## src/rtl/hls_seq_pkg.sv

```systemverilog
// Shared op codes, response status codes and sequencer state encoding
// for the Bambu accelerator host-side run sequencer.
package hls_seq_pkg;

   localparam logic [1:0] OP_WR  = 2'b00;
   localparam logic [1:0] OP_RD  = 2'b01;
   localparam logic [1:0] OP_RUN = 2'b10;

   localparam logic [1:0] ST_OK      = 2'b00;
   localparam logic [1:0] ST_TIMEOUT = 2'b01;
   localparam logic [1:0] ST_ILLEGAL = 2'b10;

   typedef enum logic [2:0] {
      S_IDLE   = 3'd0,
      S_MEM_WR = 3'd1,
      S_MEM_RD = 3'd2,
      S_START  = 3'd3,
      S_RUN    = 3'd4,
      S_RESP   = 3'd5
   } seq_state_e;

endpackage

```

## src/rtl/hls_cycle_watchdog.sv

```systemverilog
// Clear/enable saturating cycle counter. count_next is the value the counter
// takes at the coming edge; limit_hit flags that value reaching LIMIT.
module hls_cycle_watchdog #(
   parameter int          CYC_W = 32,
   parameter int unsigned LIMIT = 16
) (
   input  logic             clock,
   input  logic             reset,
   input  logic             clear,
   input  logic             enable,
   output logic [CYC_W-1:0] count_next,
   output logic             limit_hit
);

   logic [CYC_W-1:0] count;

   always_comb begin
      count_next = count;
      if (clear)
         count_next = '0;
      else if (enable && (count != '1))
         count_next = count + CYC_W'(1);
   end

   assign limit_hit = enable && !clear && (count_next == CYC_W'(LIMIT));

   always_ff @(posedge clock or posedge reset) begin
      if (reset)
         count <= '0;
      else
         count <= count_next;
   end

endmodule

```

## src/rtl/hls_run_sequencer.sv

```systemverilog
// Host-side sequencer: turns serialized write/read/run commands into slave-RAM
// transactions on channel 0 and a timed start/done run of the accelerator.
module hls_run_sequencer
   import hls_seq_pkg::*;
#(
   parameter int          ADDR_W      = 8,
   parameter int          DATA_W      = 64,
   parameter int          SIZE_W      = 7,
   parameter int          CYC_W       = 32,
   parameter int unsigned RUN_TIMEOUT = 200000000,
   parameter int unsigned MEM_TIMEOUT = 16
) (
   input  logic                  clock,
   input  logic                  reset,
   input  logic                  cmd_valid,
   output logic                  cmd_ready,
   input  logic [1:0]            cmd_op,
   input  logic [ADDR_W-1:0]     cmd_addr,
   input  logic [DATA_W-1:0]     cmd_wdata,
   input  logic [SIZE_W-1:0]     cmd_size,
   output logic                  rsp_valid,
   input  logic                  rsp_ready,
   output logic [DATA_W-1:0]     rsp_data,
   output logic [1:0]            rsp_status,
   output logic                  busy,
   output logic                  start_port,
   input  logic                  done_port,
   output logic [1:0]            S_oe_ram,
   output logic [1:0]            S_we_ram,
   output logic [2*ADDR_W-1:0]   S_addr_ram,
   output logic [2*DATA_W-1:0]   S_Wdata_ram,
   output logic [2*SIZE_W-1:0]   S_data_ram_size,
   input  logic [2*DATA_W-1:0]   Sout_Rdata_ram,
   input  logic [1:0]            Sout_DataRdy
);

   localparam logic [2:0] IDLE   = S_IDLE;
   localparam logic [2:0] MEM_WR = S_MEM_WR;
   localparam logic [2:0] MEM_RD = S_MEM_RD;
   localparam logic [2:0] START  = S_START;
   localparam logic [2:0] RUN    = S_RUN;
   localparam logic [2:0] RESP   = S_RESP;

   logic [2:0]        state, state_nxt;
   logic [DATA_W-1:0] rsp_data_nxt;
   logic [1:0]        rsp_status_nxt;
   logic [ADDR_W-1:0] addr_q;
   logic [DATA_W-1:0] wdata_q;
   logic [SIZE_W-1:0] size_q;
   logic              we_q, oe_q;
   logic              accept;
   logic              in_mem;
   logic [CYC_W-1:0]  run_count_next, mem_count_unused;
   logic              run_hit, mem_hit;
   logic              unused_ch1;

   // Both channels transfer only on a cycle where valid and ready are high
   // together; valid never depends on ready, and payloads are held until then.
   assign accept = cmd_valid && cmd_ready;
   assign in_mem = (state == MEM_WR) || (state == MEM_RD);

   hls_cycle_watchdog #(.CYC_W(CYC_W), .LIMIT(RUN_TIMEOUT)) u_run_wd (
      .clock      (clock),
      .reset      (reset),
      .clear      (state == START),
      .enable     (state == RUN),
      .count_next (run_count_next),
      .limit_hit  (run_hit)
   );

   hls_cycle_watchdog #(.CYC_W(CYC_W), .LIMIT(MEM_TIMEOUT)) u_mem_wd (
      .clock      (clock),
      .reset      (reset),
      .clear      (accept),
      .enable     (in_mem),
      .count_next (mem_count_unused),
      .limit_hit  (mem_hit)
   );

   always_comb begin
      state_nxt      = state;
      rsp_data_nxt   = rsp_data;
      rsp_status_nxt = rsp_status;
      case (state)
         IDLE: begin
            if (accept) begin
               case (cmd_op)
                  OP_WR:   state_nxt = MEM_WR;
                  OP_RD:   state_nxt = MEM_RD;
                  OP_RUN:  state_nxt = START;
                  default: begin
                     state_nxt      = RESP;
                     rsp_status_nxt = ST_ILLEGAL;
                     rsp_data_nxt   = '0;
                  end
               endcase
            end
         end
         MEM_WR, MEM_RD: begin
            // A completion in the same cycle as the limit still counts as success.
            if (Sout_DataRdy[0]) begin
               state_nxt      = RESP;
               rsp_status_nxt = ST_OK;
               rsp_data_nxt   = (state == MEM_RD) ? Sout_Rdata_ram[DATA_W-1:0] : '0;
            end else if (mem_hit) begin
               state_nxt      = RESP;
               rsp_status_nxt = ST_TIMEOUT;
               rsp_data_nxt   = '0;
            end
         end
         START: state_nxt = RUN;
         RUN: begin
            if (done_port) begin
               state_nxt      = RESP;
               rsp_status_nxt = ST_OK;
               rsp_data_nxt   = DATA_W'(run_count_next);
            end else if (run_hit) begin
               state_nxt      = RESP;
               rsp_status_nxt = ST_TIMEOUT;
               rsp_data_nxt   = DATA_W'(run_count_next);
            end
         end
         RESP: begin
            if (rsp_ready) state_nxt = IDLE;
         end
         default: state_nxt = IDLE;
      endcase
   end

   // Every output is a register decoded from the next state.
   always_ff @(posedge clock or posedge reset) begin
      if (reset) begin
         state      <= IDLE;
         cmd_ready  <= 1'b0;
         busy       <= 1'b0;
         start_port <= 1'b0;
         we_q       <= 1'b0;
         oe_q       <= 1'b0;
         rsp_valid  <= 1'b0;
         rsp_data   <= '0;
         rsp_status <= '0;
         addr_q     <= '0;
         wdata_q    <= '0;
         size_q     <= '0;
      end else begin
         state      <= state_nxt;
         cmd_ready  <= (state_nxt == IDLE);
         busy       <= (state_nxt != IDLE);
         start_port <= (state_nxt == START);
         we_q       <= (state_nxt == MEM_WR);
         oe_q       <= (state_nxt == MEM_RD);
         rsp_valid  <= (state_nxt == RESP);
         rsp_data   <= rsp_data_nxt;
         rsp_status <= rsp_status_nxt;
         if (accept) begin
            addr_q  <= cmd_addr;
            wdata_q <= cmd_wdata;
            size_q  <= cmd_size;
         end
      end
   end

   assign S_we_ram        = {1'b0, we_q};
   assign S_oe_ram        = {1'b0, oe_q};
   assign S_addr_ram      = {{ADDR_W{1'b0}}, addr_q};
   assign S_Wdata_ram     = {{DATA_W{1'b0}}, wdata_q};
   assign S_data_ram_size = {{SIZE_W{1'b0}}, size_q};

   assign unused_ch1 = ^{Sout_Rdata_ram[2*DATA_W-1:DATA_W], Sout_DataRdy[1]};

endmodule

```

## config.mk

```make
export PLATFORM = ihp-sg13g2
export DESIGN_NAME = hls_run_sequencer
export DESIGN_NICKNAME = d
export VERILOG_FILES = /design/src/rtl/hls_seq_pkg.sv /design/src/rtl/hls_cycle_watchdog.sv /design/src/rtl/hls_run_sequencer.sv
export SDC_FILE = /design/constraint.sdc
export NUM_CORES = 1
export LEC_CHECK = 0
export BUFFER_PORTS_ARGS = -buffer_cell sg13g2_buf_2
export CAP_MARGIN = 25
export CORE_MARGIN = 20
export CORE_UTILIZATION = 46
export CTS_CLUSTER_DIAMETER = 200
export DETAILED_ROUTE_END_ITERATION = 8
export PLACE_DENSITY_LB_ADDON = 0.15
export REMOVE_ABC_BUFFERS = 1
export SYNTH_ARGS = -nofsm -noshare
export SYNTH_HDL_FRONTEND = slang
export SYNTH_SLANG_ARGS = --single-unit
export TNS_END_PERCENT = 50
```

## constraint.sdc

```tcl
create_clock -name clock -period 4.4 [get_ports clock]
set_clock_uncertainty 0.1 [all_clocks]
set_input_delay 0.44 -clock clock [delete_from_list [all_inputs] [get_ports clock]]
set_output_delay 0.44 -clock clock [all_outputs]
set_load 0.01 [all_outputs]
```

==> impl_results.rst, run 1 <==
.. list-table::
   :header-rows: 1

   * - Metric
     - Value
   * - Signed area change from the synthesized netlist to the final layout
     - 20.1%
   * - ANT cells
     - 0
   * - Number of slew-limit violations in the final report
     - 0
   * - Count of synthesis-stage warnings from yosys
     - 1
   * - Crit path launch type
     - register
   * - Relative slew margins
     - 80.9%
   * - Static leakage
     - about 1.3 uW
   * - Y dimension of the die
     - between 200 and 250 um
   * - Width of the chip
     - between 200 and 250 um
   * - Post-synth design cell area
     - about 0.02 mm^2
   * - Clock tree from TritonCTS
     - built
   * - Placeable core region
     - roughly 0.043 mm^2
   * - Final-report hold violation count
     - 0
   * - Number of antenna-violating nets in the routed design
     - 0
   * - Post-CTS setup repair buffer count
     - 0
   * - Placer's final routability congestion estimate
     - between 0.6 and 0.7
   * - Share of synthesized area occupied by flip-flops and latches
     - a little over half
   * - Metal3 routed WL
     - a little over 20000 um
   * - Combinational share of power
     - 22.1%
   * - Number of antenna violations at the first check in global routing
     - 0
   * - Int Pwr
     - about 5100 uW
   * - Pin count of the biggest net entering global routing
     - 9
   * - Number of vias per cell
     - roughly 6.0
   * - Final non-filler cell total
     - 1443
   * - Critical path capture point type
     - register
   * - Top layer in use
     - Metal4
   * - Critical path data required time
     - 4.48 ns
   * - Number of DRC violations after detailed routing
     - 0
   * - Dominant cell by count in the synthesized netlist
     - dfrbpq_1
   * - Root Driver
     - buf_8
   * - Fin Setup TNS
     - 0 ns
   * - Tap cell count
     - 0
   * - Maximum fanout along the worst path
     - 8
   * - Net count, final
     - 1660
   * - Number of maximum-capacitance constraint violations
     - 0
   * - Global-route wire length before repair
     - between 60000 and 70000 um
   * - Post-DP HPWL
     - 38100 um
   * - Result of the run
     - finished clean
   * - Power Density
     - between 200 and 300 mW/mm^2
   * - Setup repair after global routing missed its margin
     - no
   * - Average routed wire per standard cell
     - ~32 um
   * - Critical path start-end classification
     - register to register
   * - Switching part of the total power
     - 22.7%
   * - Synth unique cells
     - 34
   * - Final core utilization
     - around 57%
   * - Site row count
     - 54
   * - Power share of the sequential group
     - between 50% and 60%
   * - Number of clock buffers inserted by TritonCTS
     - 33
   * - Hold buffer count at cts
     - 0
   * - Number of cells upsized or downsized after cts
     - 0
   * - Worst hold slack
     - around 0.19 ns
   * - Final critical path time including I/O delays and setup
     - approximately 3.7 ns
   * - Post-layout total power
     - between 6000 and 7000 uW
   * - Global Route Usage Sum
     - a little under a tenth
   * - Clock slew seen by the registers of the worst setup and hold paths
     - around 0.03 ns
   * - Overflow left after global routing
     - 0
   * - Via count of the first global-routing pass
     - just over 9k
   * - Largest cells by area after synthesis
     - dfrbpq_1 53%, mux2_1 9.9%, buf_1 5.2%
   * - Leading post-synthesis cells by instance count
     - 218 x dfrbpq_1, 145 x buf_1, 110 x mux2_1, 82 x nor2_1, 64 x nand2_1
   * - Fraction of power consumed by the clock network
     - 24.0%
   * - Share of the cycle needed by the critical path after routing
     - a little over four fifths
   * - Cell taking the most area after synthesis
     - dfrbpq_1
   * - Routed via count
     - 8671
   * - Area share of the leading cell type in the synthesized netlist
     - ~53%
   * - Buffers added on ports
     - ~300
   * - Num ports
     - approximately 450
   * - Pre-antenna DRT Iters
     - 4
   * - Worst skew pair latency
     - 0.31 ns
   * - Number of max-fanout violations in the final report
     - 0
   * - H-Tree Depth
     - 2
   * - Total die area
     - a little over 0.06 mm^2
   * - Initial core utilization
     - about 47%
   * - DRT Metal2 WL
     - between 20000 and 25000 um
   * - Actual transition at the worst max-transition pin
     - around 0.48 ns
   * - Number of DRC violations after detailed-routing iteration 0
     - 439
   * - Final setup violation count
     - 0
   * - Largest vdd supply drop
     - between 3 and 4 mV
   * - Total clock sinks
     - 218
   * - Fraction of layout instances using a drive strength above 1
     - 23.9%
   * - Commonest register cell after synthesis
     - dfrbpq_1
   * - Min-delay worst type
     - register to register
   * - Psw
     - ~1500 uW
   * - Max Root-Sink Buffers
     - 3
   * - Top achievable clock speed
     - approximately 0.27 GHz
   * - Count of state elements after synthesis
     - 218
   * - Mean instance size in the synthesized netlist
     - between 15 and 20 um^2
   * - Drt total wl
     - about 46000 um
   * - Data arrival time of the worst path
     - between 3 and 4 ns
   * - Wire length on Metal4
     - ~530 um
   * - Number of instances in the placed design
     - 1409
   * - Synthesized netlist cell count
     - 1105
## final cells by class
| cell class | count | area (um^2) |
|---|---|---|
| Timing Repair Buffer | 394 | 3410 |
| Inverter | 45 | 245 |
| Multi-Input combinational cell | 671 | 7730 |
| Tie cell | 81 | 588 |
| Fill cell | 2267 | 18400 |
| Clock buffer | 34 | 1430 |
| Sequential cell | 218 | 10700 |
## worst max-delay path, cell delays in order (launching register included)
cell and delay [ns]:
dfrbpq_1 0.27, and4_1 0.28, nand4_1 0.34, nor4_2 0.30, buf_1 0.21, nor4_1 0.09, o21ai_1 0.12, and4_1 0.19
nand4_1 0.30, a22oi_1 0.44, nand2b_2 0.31, buf_1 0.25, buf_1 0.19, mux2_1 0.16
## power by group through the flow
| stage | logic, uW | registers [uW] | clock network (uW) |
|---|---|---|---|
| 5_1_grt | 1600 | 3600 | 1680 |
| 4_1_cts | 1480 | 3560 | 1610 |
| 2_1_floorplan | 731 | 3680 | 0 |
| 3_5_place_dp | 1470 | 3580 | 0 |
| 3_3_place_gp | 1470 | 3560 | 0 |
| 6_report | 1460 | 3560 | 1590 |
## kinds of logic (layout without fill, tap and decap cells)
kind of cell	count (synthesis)	in the layout	share of synthesized area (%)
xor gates and xnor gates	44	44	3.18
muxes	110	110	9.95
DFF	218	218	53.2
AOI/OAI and AO/OA	146	146	8.03
buffers and inverters	215	473	8.18
and+or+nand+nor	371	371	17.4
other	1	81	0.0362
## through the flow
step / instance area, um^2 / worst slack [ns]
after floorplan: 19200 / -0.238
after global placement: 22700 / 0.828
after detailed placement: 22700 / 0.815
after CTS: 24100 / 0.783
after global routing: 24100 / 0.449
final: 24100 / 0.722
## layer usage
metal,global-route usage [%],vias to the layer above
Metal2,23.8,4063
Metal5,0,-
Metal3,15.2,115
Metal4,0,0
Metal1,-,4493
## cells in the final DEF (no fill, tap or decap), types with 42 or more instances in the layout
master    netlist  final
buf_2          12    301
dfrbpq_1      218    218
mux2_1        110    110
buf_1         145     93
nor2_1         82     82
tielo           1     81
nand2_1        64     64
and2_1         56     56
inv_1          45     45
a21o_1         42     42
## final timing paths
kind,slack (ns),depth (start not counted),to,startpoint
setup / recovery,0.72,13,rsp_data[27]$_DFFE_PP0P_,u_run_wd.count[13]$_DFF_PP0_
hold reg to reg,0.19,2,rsp_status[1]$_DFFE_PP0P_,rsp_status[1]$_DFFE_PP0P_
max in group asynchronous,2.65,7,u_mem_wd.count[2]$_DFF_PP0_,reset
setup reg to reg,0.72,13,rsp_data[27]$_DFFE_PP0P_,u_run_wd.count[13]$_DFF_PP0_
hold / removal,0.19,2,rsp_status[1]$_DFFE_PP0P_,rsp_status[1]$_DFFE_PP0P_
min in group asynchronous,0.42,2,wdata_q[25]$_DFFE_PP0P_,reset
## sequential cells by signal, summed over array words and instances, names as in the netlist
signal	flops
rsp_data	64
size_q	7
busy	1
oe_q	1
u_run_wd.count	32
start_port	1
rsp_status	2
we_q	1
u_mem_wd.count	32
addr_q	8
wdata_q	64
rsp_valid	1
cmd_ready	1
state	3
No activity file was read; power rests on OpenSTA's default activity.
==> inputs of run 2 (changes only) <==
CORE_UTILIZATION = 50   (was 46)
clock period = 3.5 ns   (was 4.4 ns; I/O delays follow)
==> run 2 against run 1 <==
Flip-flop and latch count unchanged; wire length increased by 0.24%; first-iteration DRC count is 0.91% higher; count of clock-buffer cells in the layout did not move; critical path type unchanged; critical endpoint is now rsp_data[31]$_DFFE_PP0P_.
==> impl_results.rst, run 2 (synthesis gave the netlist of run 1 again) <==
.. list-table::
   :header-rows: 1

   * - Metric
     - Value
   * - Result of the run
     - finished clean
   * - Post-DP HPWL
     - 38000 um (-0.18%)
   * - Maximum fanout along the worst path
     - 8 (unchanged)
   * - Initial core utilization
     - 51.1% (+3.9 points)
   * - Number of antenna-violating nets in the routed design
     - 0 (unchanged)
   * - Final-report hold violation count
     - 0 (unchanged)
   * - Worst Hold Path Cells
     - 2 (unchanged)
   * - Root Driver
     - buf_8
   * - Number of cells upsized or downsized after cts
     - 0 (unchanged)
   * - Post-CTS setup repair buffer count
     - 0 (unchanged)
   * - Pre-antenna DRT Iters
     - 4 (unchanged)
   * - Int Pwr
     - 6430 uW (+26%)
   * - Max Root-Sink Buffers
     - 3 (unchanged)
   * - Most used cells in the layout excluding fill and tap cells
     - 304 x buf_2, 218 x dfrbpq_1, 110 x mux2_1
   * - Width of the chip
     - 240 um (-3.4%)
   * - Y dimension of the die
     - 240 um (-3.4%)
   * - Actual transition at the worst max-transition pin
     - 0.362 ns (-0.116 ns)
   * - Post-layout total power
     - 8340 uW (+26%)
   * - Num ports
     - 448 (unchanged)
   * - Combinational share of power
     - 22.3% (+0.2 points)
   * - Final non-filler cell total
     - 1454 (+0.76%)
   * - H-Tree Depth
     - 2 (unchanged)
   * - Global-route wire length before repair
     - 67800 um (-0.51%)
   * - Critical path data required time
     - 3.59 ns (-0.89 ns)
   * - Relative slew margins
     - 85.6% (+4.6 points)
   * - Number of DRC violations after detailed-routing iteration 0
     - 443 (+0.91%)
   * - Psw
     - 1900 uW (+27%)
   * - Top achievable clock speed
     - 0.323 GHz (+19%)
   * - Tap cell count
     - 0 (unchanged)
   * - Placeable core region
     - 0.0392 mm^2 (-7.7%)
   * - FF-to-FF setup slack
     - 0.40 ns (-0.32 ns)
   * - Signed area change from the synthesized netlist to the final layout
     - 20.5%
   * - Total die area
     - 0.0577 mm^2 (-6.7%)
   * - Drt total wl
     - 46300 um (+0.24%)
   * - Number of antenna violations at the first check in global routing
     - 0 (unchanged)
   * - Buffers added on ports
     - 301 (unchanged)
   * - End of the worst hold path
     - u_mem_wd.count[27]$_DFF_PP0_
   * - Fraction of power consumed by the clock network
     - 24.0% (about the same)
   * - Clock slew seen by the registers of the worst setup and hold paths
     - 0.03 ns (about the same)
   * - Number of DRC violations after detailed routing
     - 0 (unchanged)
   * - Hold buffer count at cts
     - 0 (unchanged)
   * - Number of instances in the placed design
     - 1420 (+0.78%)
   * - Capture instance of the worst register-to-register path
     - rsp_data[31]$_DFFE_PP0P_
   * - Worst hold slack
     - 0.122 ns (-0.0667 ns)
   * - Number of max-fanout violations in the final report
     - 0 (unchanged)
   * - Static leakage
     - 1.10 uW (-16%)
   * - Average routed wire per standard cell
     - 31.8 um (-0.52%)
   * - Number of cells traversed by the worst register-to-register path
     - 13 (unchanged)
   * - Start point of the worst hold path
     - cmd_valid
   * - Largest regs
     - rsp_data (64), wdata_q (64)
   * - Total clock sinks
     - 218 (unchanged)
   * - Placer's final routability congestion estimate
     - 0.637 (+1.6%)
   * - Site row count
     - 52 (-3.7%)
   * - Leading cell type in the layout, fill and taps excluded
     - buf_2
   * - Number of clock buffers inserted by TritonCTS
     - 33 (unchanged)
   * - ANT cells
     - 0 (unchanged)
   * - Power share of the sequential group
     - 53.7% (about the same)
   * - Share of the cycle needed by the critical path after routing
     - 88.5% (+4.9 points)
   * - Critical path capture point type
     - register
   * - Crit path launch type
     - register
   * - Largest vdd supply drop
     - 9.91 mV (+220%)
   * - Clock tree from TritonCTS
     - built
   * - Pin count of the biggest net entering global routing
     - 9 (unchanged)
   * - Worst R2R Start
     - u_run_wd.count[13]$_DFF_PP0_
   * - Net count, final
     - 1671 (+0.66%)
   * - Critical path start-end classification
     - register to register
   * - Setup repair after global routing missed its margin
     - no
   * - Routed via count
     - 8796 (+1.4%)
   * - Data arrival time of the worst path
     - 3.18 ns (-0.58 ns)
   * - Min-delay worst type
     - input pin to register
   * - Via count of the first global-routing pass
     - 9076 (-1.0%)
   * - Number of slew-limit violations in the final report
     - 0 (unchanged)
   * - Worst setup path startpoint
     - u_run_wd.count[13]$_DFF_PP0_
   * - Final setup violation count
     - 0 (unchanged)
   * - Overflow left after global routing
     - 0 (unchanged)
   * - Power Density
     - 345 mW/mm^2 (+26%)
   * - Number of vias per cell
     - 6.05 (+0.67%)
   * - Number of maximum-capacitance constraint violations
     - 0 (unchanged)
   * - Worst skew pair latency
     - 0.31 ns (about the same)
   * - Fraction of layout instances using a drive strength above 1
     - 24.0% (+0.094 points)
   * - Switching part of the total power
     - 22.8% (+0.10 points)
   * - Global Route Usage Sum
     - 10.1% (+0.62 points)
   * - Final critical path time including I/O delays and setup
     - 3.10 ns (-0.582 ns)
==> run 2: per-stage QoR <==
step,worst slack (ns),cell area (um^2),util (%),TNS [ns]
final,0.403,24200,61.6,0
after global placement,0.439,22700,57.9,0
after detailed placement,0.388,22700,57.9,0
after CTS,0.382,24200,61.6,0
after floorplan,-1.05,19200,-,-252.51
after global routing,0.163,24200,61.6,0
==> run 2: worst max path at each step <==
stage                     slack, ns                        to  cells after the start
after detailed placement       0.39  rsp_data[31]$_DFFE_PP0P_                     13
after floorplan               -1.05  rsp_data[10]$_DFFE_PP0P_                      9
after global routing           0.16  rsp_data[31]$_DFFE_PP0P_                     12
after CTS                      0.38  rsp_data[31]$_DFFE_PP0P_                     13
final                          0.40  rsp_data[31]$_DFFE_PP0P_                     13
after global placement         0.44  rsp_data[31]$_DFFE_PP0P_                     13
==> run 2: final cells by class <==
cell class | instances | area (um^2)
fill | 2005 | 15100
inverter | 45 | 245
sequential | 218 | 10700
clock buffer | 34 | 1430
timing repair buffer | 405 | 3500
multi-input combinational | 671 | 7730
tie | 81 | 588
==> run 2: worst max-delay path, stage by stage (launching register included) <==
cell      delay [ns]
dfrbpq_1        0.27
and4_1          0.28
nand4_1         0.33
nor4_2          0.35
buf_1           0.20
nor4_1          0.06
o21ai_1         0.12
and4_1          0.19
nand4_1         0.24
a22oi_1         0.18
nand2b_2        0.20
buf_4           0.15
buf_1           0.15
mux2_1          0.16
==> run 2: layer usage <==
| metal | track usage, % | wire length, um | share of wire, % |
|---|---|---|---|
| Metal5 | 0 | 0 | 0 |
| Metal4 | 0.504 | 1400 | 3.0 |
| Metal3 | 16.2 | 20800 | 45 |
| Metal2 | 24.9 | 24100 | 52 |
==> run 2: power groups by stage <==
stage	combinational, uW	clock [uW]	sequential (uW)
6_report	1860	2000	4470
5_1_grt	2030	2110	4520
4_1_cts	1880	2020	4470
3_5_place_dp	1860	0	4500
3_3_place_gp	1860	0	4480
2_1_floorplan	919	0	4630
==> inputs of run 3 (changes only) <==
ABC_AREA = 1   (was default)
REMOVE_ABC_BUFFERS = default   (was 1)
==> run 3 against run 2 <==
Sequential power is 2% higher; area after synthesis is 2.7% lower; sequential share of layout area is 0.68 points higher; critical endpoint is now rsp_data[53]$_DFFE_PP0P_; global-route usage fell by 0.071 points; utilization rose by 1.0 points; maximum frequency increased by 1.0%.
==> impl_results.rst, run 3 <==
.. list-table::
   :header-rows: 1

   * - Metric
     - Value
   * - Result of the run
     - finished clean
   * - Clock tree from TritonCTS
     - built
   * - Pin count of the biggest net entering global routing
     - 9 (unchanged)
   * - Worst hold slack
     - 0.120 ns (-0.00176 ns)
   * - Critical path start-end classification
     - register to register
   * - Start point of the worst hold path
     - Sout_Rdata_ram[61]
   * - Leading post-synthesis cells by instance count
     - 218 x dfrbpq_1, 215 x nand2_1, 107 x buf_1, 104 x inv_1, 94 x nor2_1
   * - Synth unique cells
     - 35 (+2.9%)
   * - Global Route Usage Sum
     - 10.1% (-0.071 points)
   * - Fraction of layout instances using a drive strength above 1
     - 26.8% (+2.8 points)
   * - Number of vias per cell
     - 5.55 (-8.3%)
   * - Number of DRC violations after detailed-routing iteration 0
     - 400 (-9.7%)
   * - Max Root-Sink Buffers
     - 3 (unchanged)
   * - FILL cells
     - 1927 (-3.9%)
   * - Hold buffer count at cts
     - 0 (unchanged)
   * - Crit path launch type
     - register
   * - Relative slew margins
     - 89.7% (+4.1 points)
   * - Share of synthesized area occupied by flip-flops and latches
     - 54.7% (+1.5 points)
   * - Routed via count
     - 8664 (-1.5%)
   * - Critical path capture point type
     - register
   * - Drt total wl
     - 44800 um (-3.1%)
   * - Width of the chip
     - 238 um (-1.2%)
   * - Worst R2R Start
     - u_run_wd.count[12]$_DFF_PP0_
   * - Number of cells traversed by the worst register-to-register path
     - 23 (+10)
   * - Post-route setup slack
     - 0.435 ns (+0.0317 ns)
   * - Post-Place Worst Slack
     - 0.411 ns (+0.0236 ns)
   * - Total clock sinks
     - 218 (unchanged)
   * - Number of antenna-violating nets in the routed design
     - 0 (unchanged)
   * - Number of cells upsized or downsized after cts
     - 0 (unchanged)
   * - Total die area
     - 0.0564 mm^2 (-2.3%)
   * - Wire length on Metal4
     - 776 um (-45%)
   * - Power Density
     - 359 mW/mm^2 (+4.1%)
   * - Global-route wire length before repair
     - 65300 um (-3.7%)
   * - Placeable core region
     - 0.0380 mm^2 (-3.1%)
   * - Final-report hold violation count
     - 0 (unchanged)
   * - Root Driver
     - buf_8
   * - Final setup violation count
     - 0 (unchanged)
   * - Cell taking the most area after synthesis
     - dfrbpq_1
   * - Number of slew-limit violations in the final report
     - 0 (unchanged)
   * - DRT Metal2 WL
     - 21800 um (-9.6%)
   * - Worst Hold Path Cells
     - 3 (+1)
   * - Data arrival time of the worst path
     - 3.15 ns (-0.03 ns)
   * - Y dimension of the die
     - 238 um (-1.2%)
   * - Placer's final routability congestion estimate
     - 0.612 (-3.8%)
   * - Site row count
     - 51 (-1.9%)
   * - Most used cells in the layout excluding fill and tap cells
     - 302 x buf_2, 218 x dfrbpq_1, 215 x nand2_1
   * - Num ports
     - 448 (unchanged)
   * - Signed area change from the synthesized netlist to the final layout
     - 22.1%
   * - Leading cell type in the layout, fill and taps excluded
     - buf_2
   * - Number of maximum-capacitance constraint violations
     - 0 (unchanged)
   * - Number of antenna violations at the first check in global routing
     - 0 (unchanged)
   * - Number of max-fanout violations in the final report
     - 0 (unchanged)
   * - Final non-filler cell total
     - 1561 (+7.4%)
   * - Share of the cycle needed by the critical path after routing
     - 87.6% (-0.91 points)
   * - Average routed wire per standard cell
     - 28.7 um (-9.8%)
   * - Worst skew pair latency
     - 0.30 ns (about the same)
   * - Synthesized netlist cell count
     - 1178 (+6.6%)
   * - Count of state elements after synthesis
     - 218 (unchanged)
   * - Overflow left after global routing
     - 0 (unchanged)
   * - Cell area after layout
     - 0.0238 mm^2 (-1.5%)
   * - Post-DP HPWL
     - 37100 um (-2.3%)
   * - Top achievable clock speed
     - 0.326 GHz (+1.0%)
   * - Number of DRC violations after detailed routing
     - 0 (unchanged)
   * - Largest regs
     - rsp_data (64), wdata_q (64)
   * - Area share of the leading cell type in the synthesized netlist
     - 54.7% (+1.5 points)
   * - Worst setup path startpoint
     - u_run_wd.count[12]$_DFF_PP0_
   * - Fin Setup TNS
     - 0 ns (unchanged)
   * - Clock slew seen by the registers of the worst setup and hold paths
     - 0.03 ns (about the same)
   * - Post-synth design cell area
     - 0.0195 mm^2 (-2.7%)
   * - Number of clock buffers inserted by TritonCTS
     - 33 (unchanged)
   * - Mean instance size in the synthesized netlist
     - 16.6 um^2 (-8.8%)
   * - Largest vdd supply drop
     - 6.21 mV (-37%)
   * - Critical path data required time
     - 3.58 ns (about the same)
   * - Initial core utilization
     - 51.3% (+0.19 points)
   * - Final critical path time including I/O delays and setup
     - 3.06 ns (-0.0317 ns)
   * - ANT cells
     - 0 (unchanged)
   * - Largest cells by area after synthesis
     - dfrbpq_1 55%, nand2_1 8.0%, mux2_1 7.3%
   * - Min-delay worst type
     - input pin to register
   * - Net count, final
     - 1778 (+6.4%)
   * - Dominant cell by count in the synthesized netlist
     - dfrbpq_1
   * - Commonest register cell after synthesis
     - dfrbpq_1
   * - Count of synthesis-stage warnings from yosys
     - 1 (unchanged)
   * - Setup repair after global routing missed its margin
     - no
   * - Static leakage
     - 1.04 uW (-4.8%)
   * - Post-CTS setup repair buffer count
     - 0 (unchanged)
   * - Maximum fanout along the worst path
     - 8 (unchanged)
   * - Number of instances in the placed design
     - 1527 (+7.5%)
   * - Metal3 routed WL
     - 22300 um (+7.2%)
   * - Actual transition at the worst max-transition pin
     - 0.259 ns (-0.104 ns)
   * - H-Tree Depth
     - 2 (unchanged)
   * - Standard cell area after detailed placement
     - 0.0224 mm^2 (-1.6%)
   * - Pre-antenna DRT Iters
     - 4 (unchanged)
   * - Tap cell count
     - 0 (unchanged)
   * - Buffers added on ports
     - 301 (unchanged)
   * - Via count of the first global-routing pass
     - 9223 (+1.6%)
[run 3: cell types whose count changed after synthesis, moves of 31 or more]
cell,previous run,this run
a21o_1,42,2
and2_1,56,5
buf_1,145,107
inv_1,45,104
mux2_1,110,79
nand2_1,64,215
nand2_2,0,59
nand3_1,25,72
nand4_1,38,7
[run 3: final timing paths]
path | endpoint | slack [ns]
worst max-delay path | rsp_data[53]$_DFFE_PP0P_ | 0.44
worst min-delay path | rsp_data[61]$_DFFE_PP0P_ | 0.12
worst max register to register | rsp_data[53]$_DFFE_PP0P_ | 0.44
worst min register to register | rsp_data[20]$_DFFE_PP0P_ | 0.18
max in group asynchronous | wdata_q[49]$_DFFE_PP0P_ | 2.07
min in group asynchronous | size_q[3]$_DFFE_PP0P_ | 0.24
[run 3: final cells by class]
type	count	area, um^2	share of cell area (%)
multi-input cells	726	7080	29.7
clock buffers	34	1430	6.02
repair buffers	397	3450	14.5
tie cells	81	588	2.47
flip-flops and latches	218	10700	44.8
inverters	105	575	2.42
[run 3: critical path, stage by stage (launching register included)]
cell and delay [ns]:
dfrbpq_1 0.20, nand2_1 0.11, nor2_2 0.14, nand2_1 0.11, nor2b_2 0.11, nand2_2 0.09, nor2_2 0.15, nand2_2 0.11
xor2_1 0.17, nand2_1 0.08, nor2_1 0.06, nand2_1 0.10, nor2_1 0.08, nand3_1 0.08, nor3_1 0.10, nand2_1 0.10
nor3_2 0.08, nand2_1 0.16, nand3_1 0.17, nand2_2 0.20, buf_8 0.14, buf_1 0.18, nand2_1 0.08, nand2_2 0.04
[run 3: cell families after synthesis]
family	after synthesis	share of synthesized area [%]
other cells	1	0.0372
buf+inv	233	8.91
compound gates	75	3.74
mux	79	7.35
xor+xnor	11	0.818
flops	218	54.7
simple gates	561	24.4
[run 3: metal layers]
metal / GRT usage, % / share of wire, %
Metal4: 0 / 1.7
Metal5: 0 / 0
Metal2: 23.0 / 49
Metal3: 17.8 / 50
[run 3: where the power goes]
| part | internal, uW | switching (uW) |
|---|---|---|
| logic | 889 | 1120 |
| clock network | 1300 | 699 |
| registers | 4310 | 223 |
[run 3: stage by stage]
step,total power [uW],utilization [%]
after floorplan,5840,-
after global placement,6520,58.8
after detailed placement,6560,58.8
after CTS,8580,62.6
after global routing,8880,62.6
final,8540,62.6
